### config.mk
export PLATFORM = ihp-sg13g2
export DESIGN_NAME = macc_array_ctrl_flat
export DESIGN_NICKNAME = d
export VERILOG_FILES = /design/src/rtl/macc_array_ctrl_if.sv /design/src/rtl/macc_array_ctrl.sv /design/src/flat_wrapper.sv
export SDC_FILE = /design/constraint.sdc
export NUM_CORES = 1
export LEC_CHECK = 0
export BUFFER_PORTS_ARGS = -buffer_cell sg13g2_buf_2
export CORE_ASPECT_RATIO = 0.9
export CORE_UTILIZATION = 58
export DETAILED_ROUTE_END_ITERATION = 10
export PLACE_DENSITY = 0.84
export REMOVE_ABC_BUFFERS = 1
export SLEW_MARGIN = 20
export SYNTH_ARGS = -nofsm -noshare
export SYNTH_HDL_FRONTEND = slang
export SYNTH_SLANG_ARGS = --single-unit
export TNS_END_PERCENT = 1
### constraint.sdc
create_clock -name clk -period 2 [get_ports clk]
set_clock_uncertainty 0.15 [all_clocks]
set_input_delay 0.1 -clock clk [delete_from_list [all_inputs] [get_ports clk]]
set_output_delay 0.1 -clock clk [all_outputs]
set_load 0.01 [all_outputs]
### src/rtl/macc_array_ctrl_if.sv
// Control-plane bundle between the MACC array sequencer and its buffers/PE array.
// Only handshakes and strobes live here; weight and input data buses bypass the controller.
interface macc_array_ctrl_if #(
  parameter int ROWS  = 4,
  parameter int CNT_W = 8
);
  logic             cmd_valid;
  logic             cmd_ready;
  logic             cmd_new_weights;
  logic [CNT_W-1:0] cmd_num_vectors;
  logic             wt_valid;
  logic             wt_ready;
  logic [ROWS-1:0]  preload_weight;
  logic             load_weight;
  logic             in_valid;
  logic             in_ready;
  logic             enable;
  logic             bubble;
  logic             busy;
  logic             done;

  // master: command/weight/input sources plus the array that consumes strobes
  modport master (
    output cmd_valid, cmd_new_weights, cmd_num_vectors, wt_valid, in_valid,
    input  cmd_ready, wt_ready, preload_weight, load_weight, in_ready,
           enable, bubble, busy, done
  );

  // slave: the sequencer itself
  modport slave (
    input  cmd_valid, cmd_new_weights, cmd_num_vectors, wt_valid, in_valid,
    output cmd_ready, wt_ready, preload_weight, load_weight, in_ready,
           enable, bubble, busy, done
  );
endinterface

### src/rtl/macc_array_ctrl.sv
// Weight-stationary systolic array sequencer: preload rows, swap, stream N vectors, drain, pulse done.
// Latency 1+(new_weights?ROWS+1:0)+N+DRAIN_CYCLES+1 cycles; wt/in stalls freeze the array, cmd held off while busy.
module macc_array_ctrl #(
  parameter int ROWS         = 4,
  parameter int COLS         = 4,
  parameter int CNT_W        = 8,
  parameter int DRAIN_CYCLES = ROWS + COLS + 1
) (
  input logic              clk,
  input logic              reset,
  macc_array_ctrl_if.slave bus
);

  localparam int ROW_W   = (ROWS > 1) ? $clog2(ROWS) : 1;
  localparam int DRAIN_W = (DRAIN_CYCLES > 1) ? $clog2(DRAIN_CYCLES) : 1;

  typedef enum logic [2:0] {
    S_IDLE    = 3'd0,
    S_PRELOAD = 3'd1,
    S_SWAP    = 3'd2,
    S_STREAM  = 3'd3,
    S_DRAIN   = 3'd4,
    S_DONE    = 3'd5
  } state_t;

  state_t             state;
  state_t             state_nxt;
  logic [ROW_W-1:0]   row_cnt;
  logic [CNT_W-1:0]   vec_cnt;
  logic [DRAIN_W-1:0] drain_cnt;
  logic [CNT_W-1:0]   num_vectors_q;

  logic cmd_hs;
  logic wt_hs;
  logic in_hs;
  logic last_row;
  logic last_vec;
  logic last_drain;

  // Handshakes decode from state, not from the ready outputs, so no ready sees its own valid.
  assign cmd_hs     = (state == S_IDLE)    && bus.cmd_valid;
  assign wt_hs      = (state == S_PRELOAD) && bus.wt_valid;
  assign in_hs      = (state == S_STREAM)  && bus.in_valid;
  assign last_row   = (row_cnt == ROW_W'(ROWS - 1));
  assign last_vec   = (vec_cnt == num_vectors_q - 1'b1);
  assign last_drain = (drain_cnt == DRAIN_W'(DRAIN_CYCLES - 1));

  always_ff @(posedge clk) begin
    if (reset) begin
      state <= S_IDLE;
    end else begin
      state <= state_nxt;
    end
  end

  always_comb begin
    state_nxt = state;
    case (state)
      S_IDLE: begin
        if (bus.cmd_valid) begin
          if (bus.cmd_new_weights) begin
            state_nxt = S_PRELOAD;
          end else if (bus.cmd_num_vectors != '0) begin
            state_nxt = S_STREAM;
          end else begin
            state_nxt = S_DONE;
          end
        end
      end
      S_PRELOAD: begin
        if (bus.wt_valid && last_row) begin
          state_nxt = S_SWAP;
        end
      end
      S_SWAP: begin
        state_nxt = (num_vectors_q != '0) ? S_STREAM : S_DONE;
      end
      S_STREAM: begin
        if (bus.in_valid && last_vec) begin
          state_nxt = S_DRAIN;
        end
      end
      S_DRAIN: begin
        if (last_drain) begin
          state_nxt = S_DONE;
        end
      end
      S_DONE: begin
        state_nxt = S_IDLE;
      end
      default: begin
        state_nxt = S_IDLE;
      end
    endcase
  end

  always_comb begin
    bus.cmd_ready      = 1'b0;
    bus.wt_ready       = 1'b0;
    bus.in_ready       = 1'b0;
    bus.preload_weight = '0;
    bus.load_weight    = 1'b0;
    bus.enable         = 1'b0;
    bus.bubble         = 1'b0;
    bus.done           = 1'b0;
    bus.busy           = (state != S_IDLE);
    case (state)
      S_IDLE: begin
        bus.cmd_ready = 1'b1;
      end
      S_PRELOAD: begin
        bus.wt_ready = 1'b1;
        // Zero-latency strobe: the row on the external bus this cycle lands in PE row row_cnt.
        for (int r = 0; r < ROWS; r++) begin
          bus.preload_weight[r] = bus.wt_valid && (row_cnt == ROW_W'(r));
        end
      end
      S_SWAP: begin
        bus.load_weight = 1'b1;
      end
      S_STREAM: begin
        bus.in_ready = 1'b1;
        bus.enable   = bus.in_valid;
      end
      S_DRAIN: begin
        bus.enable = 1'b1;
        bus.bubble = 1'b1;
      end
      S_DONE: begin
        bus.done = 1'b1;
      end
      default: begin
        bus.busy = 1'b1;
      end
    endcase
  end

  // Counters wrap to zero on their last step, so every command starts from a clean slate.
  always_ff @(posedge clk) begin
    if (reset) begin
      row_cnt       <= '0;
      vec_cnt       <= '0;
      drain_cnt     <= '0;
      num_vectors_q <= '0;
    end else begin
      if (cmd_hs) begin
        num_vectors_q <= bus.cmd_num_vectors;
        row_cnt       <= '0;
        vec_cnt       <= '0;
        drain_cnt     <= '0;
      end
      if (wt_hs) begin
        row_cnt <= last_row ? '0 : row_cnt + 1'b1;
      end
      if (in_hs) begin
        vec_cnt <= last_vec ? '0 : vec_cnt + 1'b1;
      end
      if (state == S_DRAIN) begin
        drain_cnt <= last_drain ? '0 : drain_cnt + 1'b1;
      end
    end
  end

endmodule
### src/flat_wrapper.sv
// flat-port wrapper written by rule: the top's interface ports become plain ports
module macc_array_ctrl_flat 
#(
  parameter int ROWS         = 4,
  parameter int COLS         = 4,
  parameter int CNT_W        = 8,
  parameter int DRAIN_CYCLES = ROWS + COLS + 1
)
  (clk, reset, bus_cmd_valid, bus_cmd_new_weights, bus_cmd_num_vectors, bus_wt_valid, bus_in_valid, bus_cmd_ready, bus_wt_ready, bus_preload_weight, bus_load_weight, bus_in_ready, bus_enable, bus_bubble, bus_busy, bus_done);
  macc_array_ctrl_if #(.ROWS(ROWS), .CNT_W(CNT_W)) bus_i ();
  input logic clk;
  input logic reset;
  input wire logic [$bits(bus_i.cmd_valid)-1:0] bus_cmd_valid;
  input wire logic [$bits(bus_i.cmd_new_weights)-1:0] bus_cmd_new_weights;
  input wire logic [$bits(bus_i.cmd_num_vectors)-1:0] bus_cmd_num_vectors;
  input wire logic [$bits(bus_i.wt_valid)-1:0] bus_wt_valid;
  input wire logic [$bits(bus_i.in_valid)-1:0] bus_in_valid;
  output wire logic [$bits(bus_i.cmd_ready)-1:0] bus_cmd_ready;
  output wire logic [$bits(bus_i.wt_ready)-1:0] bus_wt_ready;
  output wire logic [$bits(bus_i.preload_weight)-1:0] bus_preload_weight;
  output wire logic [$bits(bus_i.load_weight)-1:0] bus_load_weight;
  output wire logic [$bits(bus_i.in_ready)-1:0] bus_in_ready;
  output wire logic [$bits(bus_i.enable)-1:0] bus_enable;
  output wire logic [$bits(bus_i.bubble)-1:0] bus_bubble;
  output wire logic [$bits(bus_i.busy)-1:0] bus_busy;
  output wire logic [$bits(bus_i.done)-1:0] bus_done;
  assign bus_i.cmd_valid = bus_cmd_valid;
  assign bus_i.cmd_new_weights = bus_cmd_new_weights;
  assign bus_i.cmd_num_vectors = bus_cmd_num_vectors;
  assign bus_i.wt_valid = bus_wt_valid;
  assign bus_i.in_valid = bus_in_valid;
  assign bus_cmd_ready = bus_i.cmd_ready;
  assign bus_wt_ready = bus_i.wt_ready;
  assign bus_preload_weight = bus_i.preload_weight;
  assign bus_load_weight = bus_i.load_weight;
  assign bus_in_ready = bus_i.in_ready;
  assign bus_enable = bus_i.enable;
  assign bus_bubble = bus_i.bubble;
  assign bus_busy = bus_i.busy;
  assign bus_done = bus_i.done;
  macc_array_ctrl #(.ROWS(ROWS), .COLS(COLS), .CNT_W(CNT_W), .DRAIN_CYCLES(DRAIN_CYCLES)) u_core (.clk(clk), .reset(reset), .bus(bus_i));
endmodule
==> qor.csv, run 1 <==
metric,value,unit
yosysSeqAreaShare,40.8,%
wl_per_cell,18.9,µm
worst_pin_slew,232,ps
dr.pass1.iters,4,
end_kind,register,
place_hpwl,4100,µm
fp.dieH,103,µm
cts_buffers,5,
grt_setup_unrepaired,false,
whs_path_depth,3,
final_antenna_net_count,0,
final_cell_area,0.00363,mm²
holdWs,21.0,ps
post_cts.repair.setup_buffers,0,
num_io_pins,26,
grt_max_degree,9,
grt_pass1_wl,9200,µm
num_antenna_cells,0,
metal4_length,132,µm
taps,0,
min_path_type,in -> reg,
core_area,0.00484,mm²
slew_violations,0,
fin_setup_tns,0,ps
fmax,635,MHz
outcome,completed,
cts_resized,0,
port_buffers,25,
p_leak,94.6,nW
wirelength,5280,µm
fin_nets,292,
grt_pass1_vias,1644,
arrival,1480,ps
yosys_warnings,1,
drt_iter0_markers,95,
wl_metal3,2270,µm
layout-drive-gt1-share,12.2,%
wl_metal2,2860,µm
area_growth,20.9,%
final_cell_mix,"33 x nand2_1, 25 x buf_2, 25 x dfrbpq_1, 25 x tiehi, 20 x a21oi_1",
fanout_violations,0,
clock_sinks,25,
required,1910,ps
cts.clk_slew.worst_paths,40,ps
pwr_density_cell,415,mW/mm²
root_buffer,buf_4,
start_util,62.0,%
setup_viol,0,
reg2reg_depth,6,
synth-seq-cells,25,
final_common_cell,nand2_1,
die_w,111,µm
drcViolationCount,0,
routed_via_density,5.69,
hold_buffers,9,
synth_cell_types,29,
track_usage,7.07,%
fillCellCount,223,
postPlaceCellArea,0.00339,mm²
cts_tree,built,
grt.overflow.total,0,
finalWorstPathRequiredPeriod,1570,ps
gp_congestion,0.498,
critPathKind,reg -> reg,
path_max_fanout,8,
startpoint_type,register,
maxCapViolations,0,
syn_inst,212,
clockBufferDepth,2,
peakVddDrop,0.00263,V
max_slew_margin,90.8,%
dieArea,0.0114,mm²
h-tree-depth,2,
fp-row-count,17,
synth_area,0.00300,mm²
antenna_found_initial,0,
synth_area_per_cell,14.2,µm²
finalHoldViolCount,0,
clock_latency,200,ps
finalCritPeriodShare,78.7,%
vias,1587,
[report_power, final]
group          internal [mW]  switching (mW)
clock network         0.0968           0.105
registers              0.761          0.0502
logic                  0.211           0.280
total                   1.07           0.435
[layout make-up]
| cell class | instances | area (µm²) | share of cell area (%) |
|---|---|---|---|
| timing repair buffer | 41 | 425 | 11.7 |
| inverter | 12 | 65.3 | 1.80 |
| tie | 25 | 181 | 5.00 |
| clock inverter | 3 | 16.3 | 0.450 |
| sequential | 25 | 1220 | 33.8 |
| multi-input combinational | 168 | 1640 | 45.3 |
| clock buffer | 5 | 72.6 | 2.00 |
[layer usage]
metal   part of all wire [%]  track usage, %  vias up
Metal3                    43            11.1       33
Metal5                  0.36               0        -
Metal4                   2.5               0        2
Metal1                     -               -      870
Metal2                    54            18.1      682
[cell families after synthesis]
family,Yosys count,share of synthesized area [%]
buffers and inverters,18,4.17
other,1,0.242
DFF,25,40.8
muxes,1,0.605
xor gates and xnor gates,12,5.80
AOI/OAI and AO/OA,45,15.4
and+or+nand+nor,110,33.0
[cell usage after synthesis]
cell type,count,share of area [%]
and4_1,2,0.97
a221oi_1,7,3.4
a22oi_1,4,1.4
or3_1,4,1.7
buf_1,5,1.2
or2_1,1,0.30
nor2b_1,8,2.4
xnor2_1,9,4.4
and2_1,9,2.7
nor3_1,10,3.0
xor2_1,3,1.5
nor2_2,1,0.36
nand2_1,33,8.0
nand4_1,3,1.1
a21o_1,2,0.85
nor2_1,17,4.1
nand3_1,8,2.4
nand2b_1,3,0.91
inv_1,12,2.2
nor3_2,3,1.6
o21ai_1,12,3.6
buf_8,1,0.79
tiehi,1,0.24
mux2_1,1,0.60
a21oi_1,20,6.0
nand3b_1,2,0.85
dfrbpq_1,25,41
or4_1,3,1.5
nor4_1,3,1.1
[through the flow]
step	setup WS (ps)	util (%)	total power [mW]	instances
CTS	445	74.9	1.51	279
global placement	503	70.1	1.29	262
finish	425	74.9	1.50	279
detailed placement	464	70.1	1.29	262
floorplan	601	-	1.14	230
global route	263	74.9	1.61	279
[registers in the layout, summed over array words and instances (netlist names)]
signal and cells:
u_core.num_vectors_q 8, u_core.row_cnt 2, u_core.state 3, u_core.drain_cnt 4, u_core.vec_cnt 8
[path summary, 6_finish.rpt]
path | startpoint | endpoint | slack (ps)
worst max-delay path | u_core.num_vectors_q[1] | u_core.vec_cnt[7] | 430
worst min-delay path | bus_in_valid | u_core.state[0] | 20
worst max register to register | u_core.num_vectors_q[1] | u_core.vec_cnt[7] | 430
worst min register to register | u_core.num_vectors_q[7] | u_core.num_vectors_q[7] | 170
[worst max-delay path, stage by stage (launching register included)]
cell      delay (ps)
dfrbpq_1         240
or4_1            250
nor3_2           140
xor2_1           100
a221oi_1         230
nor2_1           170
a221oi_1         170
Power figures use the tool's default switching activity.
==> run 2: changes to the inputs <==
--- a/config.mk
+++ b/config.mk
@@ -5,11 +5,12 @@
 export SDC_FILE = /design/constraint.sdc
 export NUM_CORES = 1
 export LEC_CHECK = 0
+export ABC_AREA = 1
 export BUFFER_PORTS_ARGS = -buffer_cell sg13g2_buf_2
 export CORE_ASPECT_RATIO = 0.9
-export CORE_UTILIZATION = 58
+export CORE_UTILIZATION = 57
 export DETAILED_ROUTE_END_ITERATION = 10
-export PLACE_DENSITY = 0.84
+export PLACE_DENSITY = 0.83
 export REMOVE_ABC_BUFFERS = 1
 export SLEW_MARGIN = 20
 export SYNTH_ARGS = -nofsm -noshare
==> constraint.sdc (replaced) <==
create_clock -name clk -period 1.55 [get_ports clk]
set_clock_uncertainty 0.15 [all_clocks]
set_input_delay 0.0775 -clock clk [delete_from_list [all_inputs] [get_ports clk]]
set_output_delay 0.0775 -clock clk [all_outputs]
set_load 0.01 [all_outputs]
==> run 2 against run 1 <==
Compared with the run above: synthesized cell count is 1.4% higher; via count decreased by 5.4%; cell count is 6.8% higher; first-iteration DRC count increased by 16%; setup slack lost 390 ps; sequential cell count unchanged; clock power rose by 30%; sequential share of layout area fell by 0.20 points; largest power group unchanged.
==> qor.csv, run 2 <==
metric,value,unit
fillCellCount,209,
h-tree-depth,2,
grt_setup_unrepaired,true,
max_stage_delay,200,ps
p_total,2.23,mW
required,1470,ps
port_buffers,25,
critPathKind,reg -> reg,
worst_pin_slew,293,ps
wl_metal3,2060,µm
final_antenna_net_count,0,
drt_iter0_markers,110,
finalHoldViolCount,0,
p_leak,88.6,nW
seq_area,0.00123,mm²
min_from,bus_cmd_valid,
metal4_length,70,µm
multi_input_area,0.00145,mm²
max_slew_margin,88.3,%
cts_tree,built,
crit_top_cell,nor2_2,
clock_latency,200,ps
routed_via_density,5.04,
end_kind,register,
maxCapViolations,0,
final_cell_area,0.00366,mm²
place_hpwl,3860,µm
syn_inst,215,
finalWorstPathRequiredPeriod,1510,ps
clock_sinks,25,
path_max_fanout,4,
antenna_found_initial,0,
synth_area,0.00285,mm²
vias,1502,
synthFlopType,dfrbpq_1,
root_buffer,buf_4,
startpoint_type,register,
clockBufferDepth,2,
grt.overflow.total,0,
fanout_violations,0,
fmax,662,MHz
pwr_density_cell,609,mW/mm²
synthTopCellsByArea,"dfrbpq_1 43%, nand2_1 11%, a21oi_1 5.7%, inv_1 5.4%, nor2_1 5.1%",
num_antenna_cells,0,
yosysSeqAreaShare,43.0,%
taps,0,
r2r_start,u_core.num_vectors_q[1],
wirelength,5030,µm
synth-seq-cells,25,
critPathLaunch,u_core.num_vectors_q[1],
arrival,1430,ps
peakVddDrop,0.00544,V
synthDominantCellAreaShare,43.0,%
core_area,0.00475,mm²
fp-row-count,17,
postPlaceCellArea,0.00330,mm²
fp.dieH,102,µm
synth_area_per_cell,13.2,µm²
num_io_pins,26,
yosysMostFrequentCell,nand2_1,
yosys.area.top_type,dfrbpq_1,
cts_buffers,5,
grt_pass1_vias,1500,
die_w,110,µm
finalCritPeriodShare,97.4,%
slew_violations,0,
wl_metal2,2900,µm
dieArea,0.0112,mm²
slowest_stage,dfrbpq_2,
setup_viol,0,
layout-drive-gt1-share,18.5,%
crit_chain,"nor2_2, nand3_1, nor2_2, nand3_1, nand2_1, xor2_1, nor2_2, a21oi_2, o21ai_1, buf_2, nor3_2",
outcome,completed,
drcViolationCount,0,
area_growth,28.5,%
wl_per_cell,16.9,µm
gp_congestion,0.505,
fin_nets,311,
yosys_warnings,1,
dr.pass1.iters,4,
final_common_cell,nand2_1,
synthTopCellsByCount,"44 x nand2_1, 28 x inv_1, 25 x dfrbpq_1, 20 x nor2_1, 18 x a21oi_1",
grt_pass1_wl,8160,µm
min_path_type,in -> reg,
top_regs,"u_core.num_vectors_q (8), u_core.vec_cnt (8), u_core.drain_cnt (4)",
cts.clk_slew.worst_paths,50,ps
start_util,60.0,%
track_usage,6.46,%
synth_cell_types,28,
grt_max_degree,9,
final_cell_mix,"39 x nand2_1, 31 x inv_1, 26 x buf_2",
-- run 2: changes by cell type after synthesis, sizes merged, moves of 4 or more --
cell | before | now
inv | 12 | 31
nand2 | 33 | 48
and2 | 9 | 2
nor3 | 13 | 6
a221oi | 7 | 2
nor2 | 18 | 23
nand3 | 8 | 12
or3 | 4 | 0
-- run 2: power breakdown --
part / switching [mW] / internal [mW] / total [mW]
registers: 0.0577 / 1.03 / 1.09
clock network: 0.138 / 0.125 / 0.263
logic: 0.517 / 0.364 / 0.880
-- run 2: critical path, delay by kind of cell (launching register included) --
family	cells	cell delay (ps)
and+or+nand+nor	7	630
AOI/OAI and AO/OA	2	180
buffers and inverters	1	110
DFF	1	200
xor gates and xnor gates	1	130
-- run 2: timing repair --
| action | in CTS | in global routing |
|---|---|---|
| gates resized for setup | 0 | 11 |
| endpoints found under the setup margin | 4 | 12 |
| endpoints found under the hold margin | 14 | 0 |
| hold buffers | 10 | 0 |
| cloned | 0 | 0 |
| pin swaps | 1 | 9 |
| setup buffers | 1 | 8 |
-- run 2: cells by family (layout without fill, tap and decap cells) --
group	count (synthesis)	after routing	synth area share (%)
AO/OA/AOI/OAI	36	36	12.1
XOR/XNOR	10	10	5.10
buffers and inverters	34	93	7.26
flip-flops	25	25	43.0
other	1	25	0.255
AND/OR/NAND/NOR	109	109	32.3
-- run 2: cell type report --
cell class	instances	area share [%]
multi-input cells	155	39.5
flip-flops and latches	25	33.5
repair buffers	54	14.5
inverters	31	5.05
tie cells	25	4.96
clock buffers	5	1.98
clock inverters	3	0.446
-- run 2: path summary, 6_finish.rpt --
| check | slack [ps] | end | depth (start not counted) |
|---|---|---|---|
| worst max register to register | 40 | u_core.vec_cnt[6] | 11 |
| worst min register to register | 160 | u_core.drain_cnt[2] | 2 |
| worst min-delay path | 40 | u_core.num_vectors_q[5] | 4 |
| worst max-delay path | 40 | u_core.vec_cnt[6] | 11 |
-- run 2: metrics by stage --
step / worst slack [ps] / setup TNS [ps] / hold slack, ps / utilization (%) / instances
after global routing: -121 / -1030 / 49.5 / 77.1 / 298
final: 40.0 / 0 / 43.1 / 77.1 / 298
after CTS: 8.54 / 0 / 19.6 / 75.0 / 290
after global placement: 73.5 / 0 / 113 / 69.5 / 271
after floorplan: 90.3 / 0 / -19.8 / - / 236
after detailed placement: 16.2 / 0 / 123 / 69.5 / 271
-- run 2: per-layer routing --
| metal | vias up | track usage (%) | share of wire [%] |
|---|---|---|---|
| Metal1 | 856 | - | - |
| Metal2 | 630 | 16.9 | 58 |
| Metal3 | 16 | 9.91 | 41 |
| Metal4 | 0 | 0 | 1.4 |
| Metal5 | - | 0 | 0 |
==> run 3: changes to the inputs <==
==> constraint.sdc (replaced) <==
create_clock -name clk -period 1.55 [get_ports clk]
set_clock_uncertainty 0.15 [all_clocks]
set_input_delay 0.155 -clock clk [delete_from_list [all_inputs] [get_ports clk]]
set_output_delay 0.155 -clock clk [all_outputs]
set_load 0.01 [all_outputs]
==> run 3 against run 2 <==
Compared with the run above: final area decreased by 4.0%; first-iteration DRC count decreased by 24%; critical path type unchanged; clock power about the same; worst hold slack got worse by 22 ps; critical endpoint is now u_core.state[2]; highest routed layer unchanged; sequential power about the same.
==> qor.csv, run 3 (synthesis results as in run 2) <==
metric,value,unit
sequentialPowerShare,48.9,%
seq_area,0.00123,mm²
final_cell_area,0.00351,mm²
setup_ws,6.90,ps
wl_metal3,2070,µm
grt.overflow.total,0,
dieArea,0.0112,mm²
fin_nets,302,
metal4_length,119,µm
fp.dieH,102,µm
root_buffer,buf_4,
num_antenna_cells,0,
cts_buffers,5,
final_common_cell,nand2_1,
area_growth,23.4,%
num_io_pins,26,
swShare,32.2,%
path_max_fanout,3,
dp_slack,16.2,ps
place_hpwl,3860,µm
peakVddDrop,0.00630,V
wirelength,4930,µm
p_int,1.50,mW
vias,1484,
antenna_found_initial,0,
finalCritPeriodShare,99.6,%
multi_input_area,0.00145,mm²
p_switching,713,µW
core_area,0.00475,mm²
gp_congestion,0.505,
grt_max_degree,9,
startpoint_type,register,
required,1480,ps
final_cell_mix,"39 x nand2_1, 31 x inv_1, 26 x buf_2",
arrival,1470,ps
clock_latency,200,ps
critPathKind,reg -> reg,
wl_per_cell,17.0,µm
fmax,648,MHz
clockBufferDepth,2,
finalWorstPathRequiredPeriod,1540,ps
dr.pass1.iters,4,
setup_viol,0,
outcome,completed,
grt_setup_unrepaired,true,
final_antenna_net_count,0,
grt_pass1_wl,7930,µm
end_kind,register,
min_path_type,in -> reg,
cts_tree,built,
h-tree-depth,2,
worst_pin_slew,292,ps
max_slew_margin,88.3,%
taps,0,
clkPwrFrac,11.8,%
drt_iter0_markers,84,
port_buffers,25,
fanout_violations,0,
track_usage,6.25,%
postPlaceCellArea,0.00330,mm²
slew_violations,0,
finalHoldViolCount,0,
routed_via_density,5.13,
top_regs,"u_core.num_vectors_q (8), u_core.vec_cnt (8), u_core.drain_cnt (4)",
maxCapViolations,0,
die_w,110,µm
start_util,60.0,%
drcViolationCount,0,
layout-drive-gt1-share,19.0,%
p_comb_share,39.2,%
fp-row-count,17,
cts.clk_slew.worst_paths,50,ps
grt_pass1_vias,1480,
p_leak,92.1,nW
clock_sinks,25,
fillCellCount,232,
pwr_density_cell,631,mW/mm²
wl_metal2,2740,µm
## run 3: through the flow
stage | cells | utilization (%) | TNS [ps] | power, mW | hold slack (ps)
after global placement | 271 | 69.5 | 0 | 1.88 | 146
after global routing | 289 | 74.0 | -1240 | 2.36 | 15.3
after CTS | 281 | 71.9 | 0 | 2.16 | 14.8
after floorplan | 236 | - | 0 | 1.66 | 57.7
final | 289 | 74.0 | 0 | 2.22 | 20.7
after detailed placement | 271 | 69.5 | 0 | 1.89 | 151
## run 3: final cells by class
class	instances	share of cell area (%)
Timing Repair Buffer	45	10.9
Sequential cell	25	35.0
Tie cell	25	5.16
Inverter	31	5.27
Multi-Input combinational cell	155	41.2
Clock buffer	5	2.07
Clock inverter	3	0.465
## run 3: power by group through the flow
stage	Combinational, mW	Clock [mW]	Sequential [mW]
CTS	0.810	0.268	1.08
global placement	0.789	0	1.09
floorplan	0.571	0	1.09
detailed placement	0.800	0	1.10
global route	0.974	0.290	1.09
finish	0.870	0.263	1.08
## run 3: critical path, stage by stage (launching register included)
cell,delay [ps]
dfrbpq_2,200
nor2_2,60
nand3_1,140
buf_1,100
nand2_1,40
nand2_1,80
xnor2_1,110
nor2_2,60
nand2_2,50
nor2_2,70
nand3_1,130
nand2_2,60
nand2_2,60
nand2_2,30
nor2b_2,90
## run 3: per-layer routing
metal   up-vias  part of all wire (%)  track usage [%]
Metal2      620                    56             15.9
Metal3       26                    42             9.95
Metal5        -                     0                0
Metal4        0                   2.4                0
Metal1      838                     -                -
## run 3: repair_timing
action,CTS,global route
hold buffers,1,0
endpoints found under the setup margin,4,13
setup buffers,1,8
resized for setup,0,11
hold endpoints to repair,4,0
pin swaps,1,9
## run 3: path summary, 6_finish.rpt
kind                                  end  cells past startpoint  slack (ps)                    start
hold reg to reg       u_core.drain_cnt[2]                      2         160      u_core.drain_cnt[2]
setup / recovery          u_core.state[2]                     14           7  u_core.num_vectors_q[1]
hold / removal    u_core.num_vectors_q[1]                      3          20   bus_cmd_num_vectors[1]
setup reg to reg          u_core.state[2]                     14           7  u_core.num_vectors_q[1]
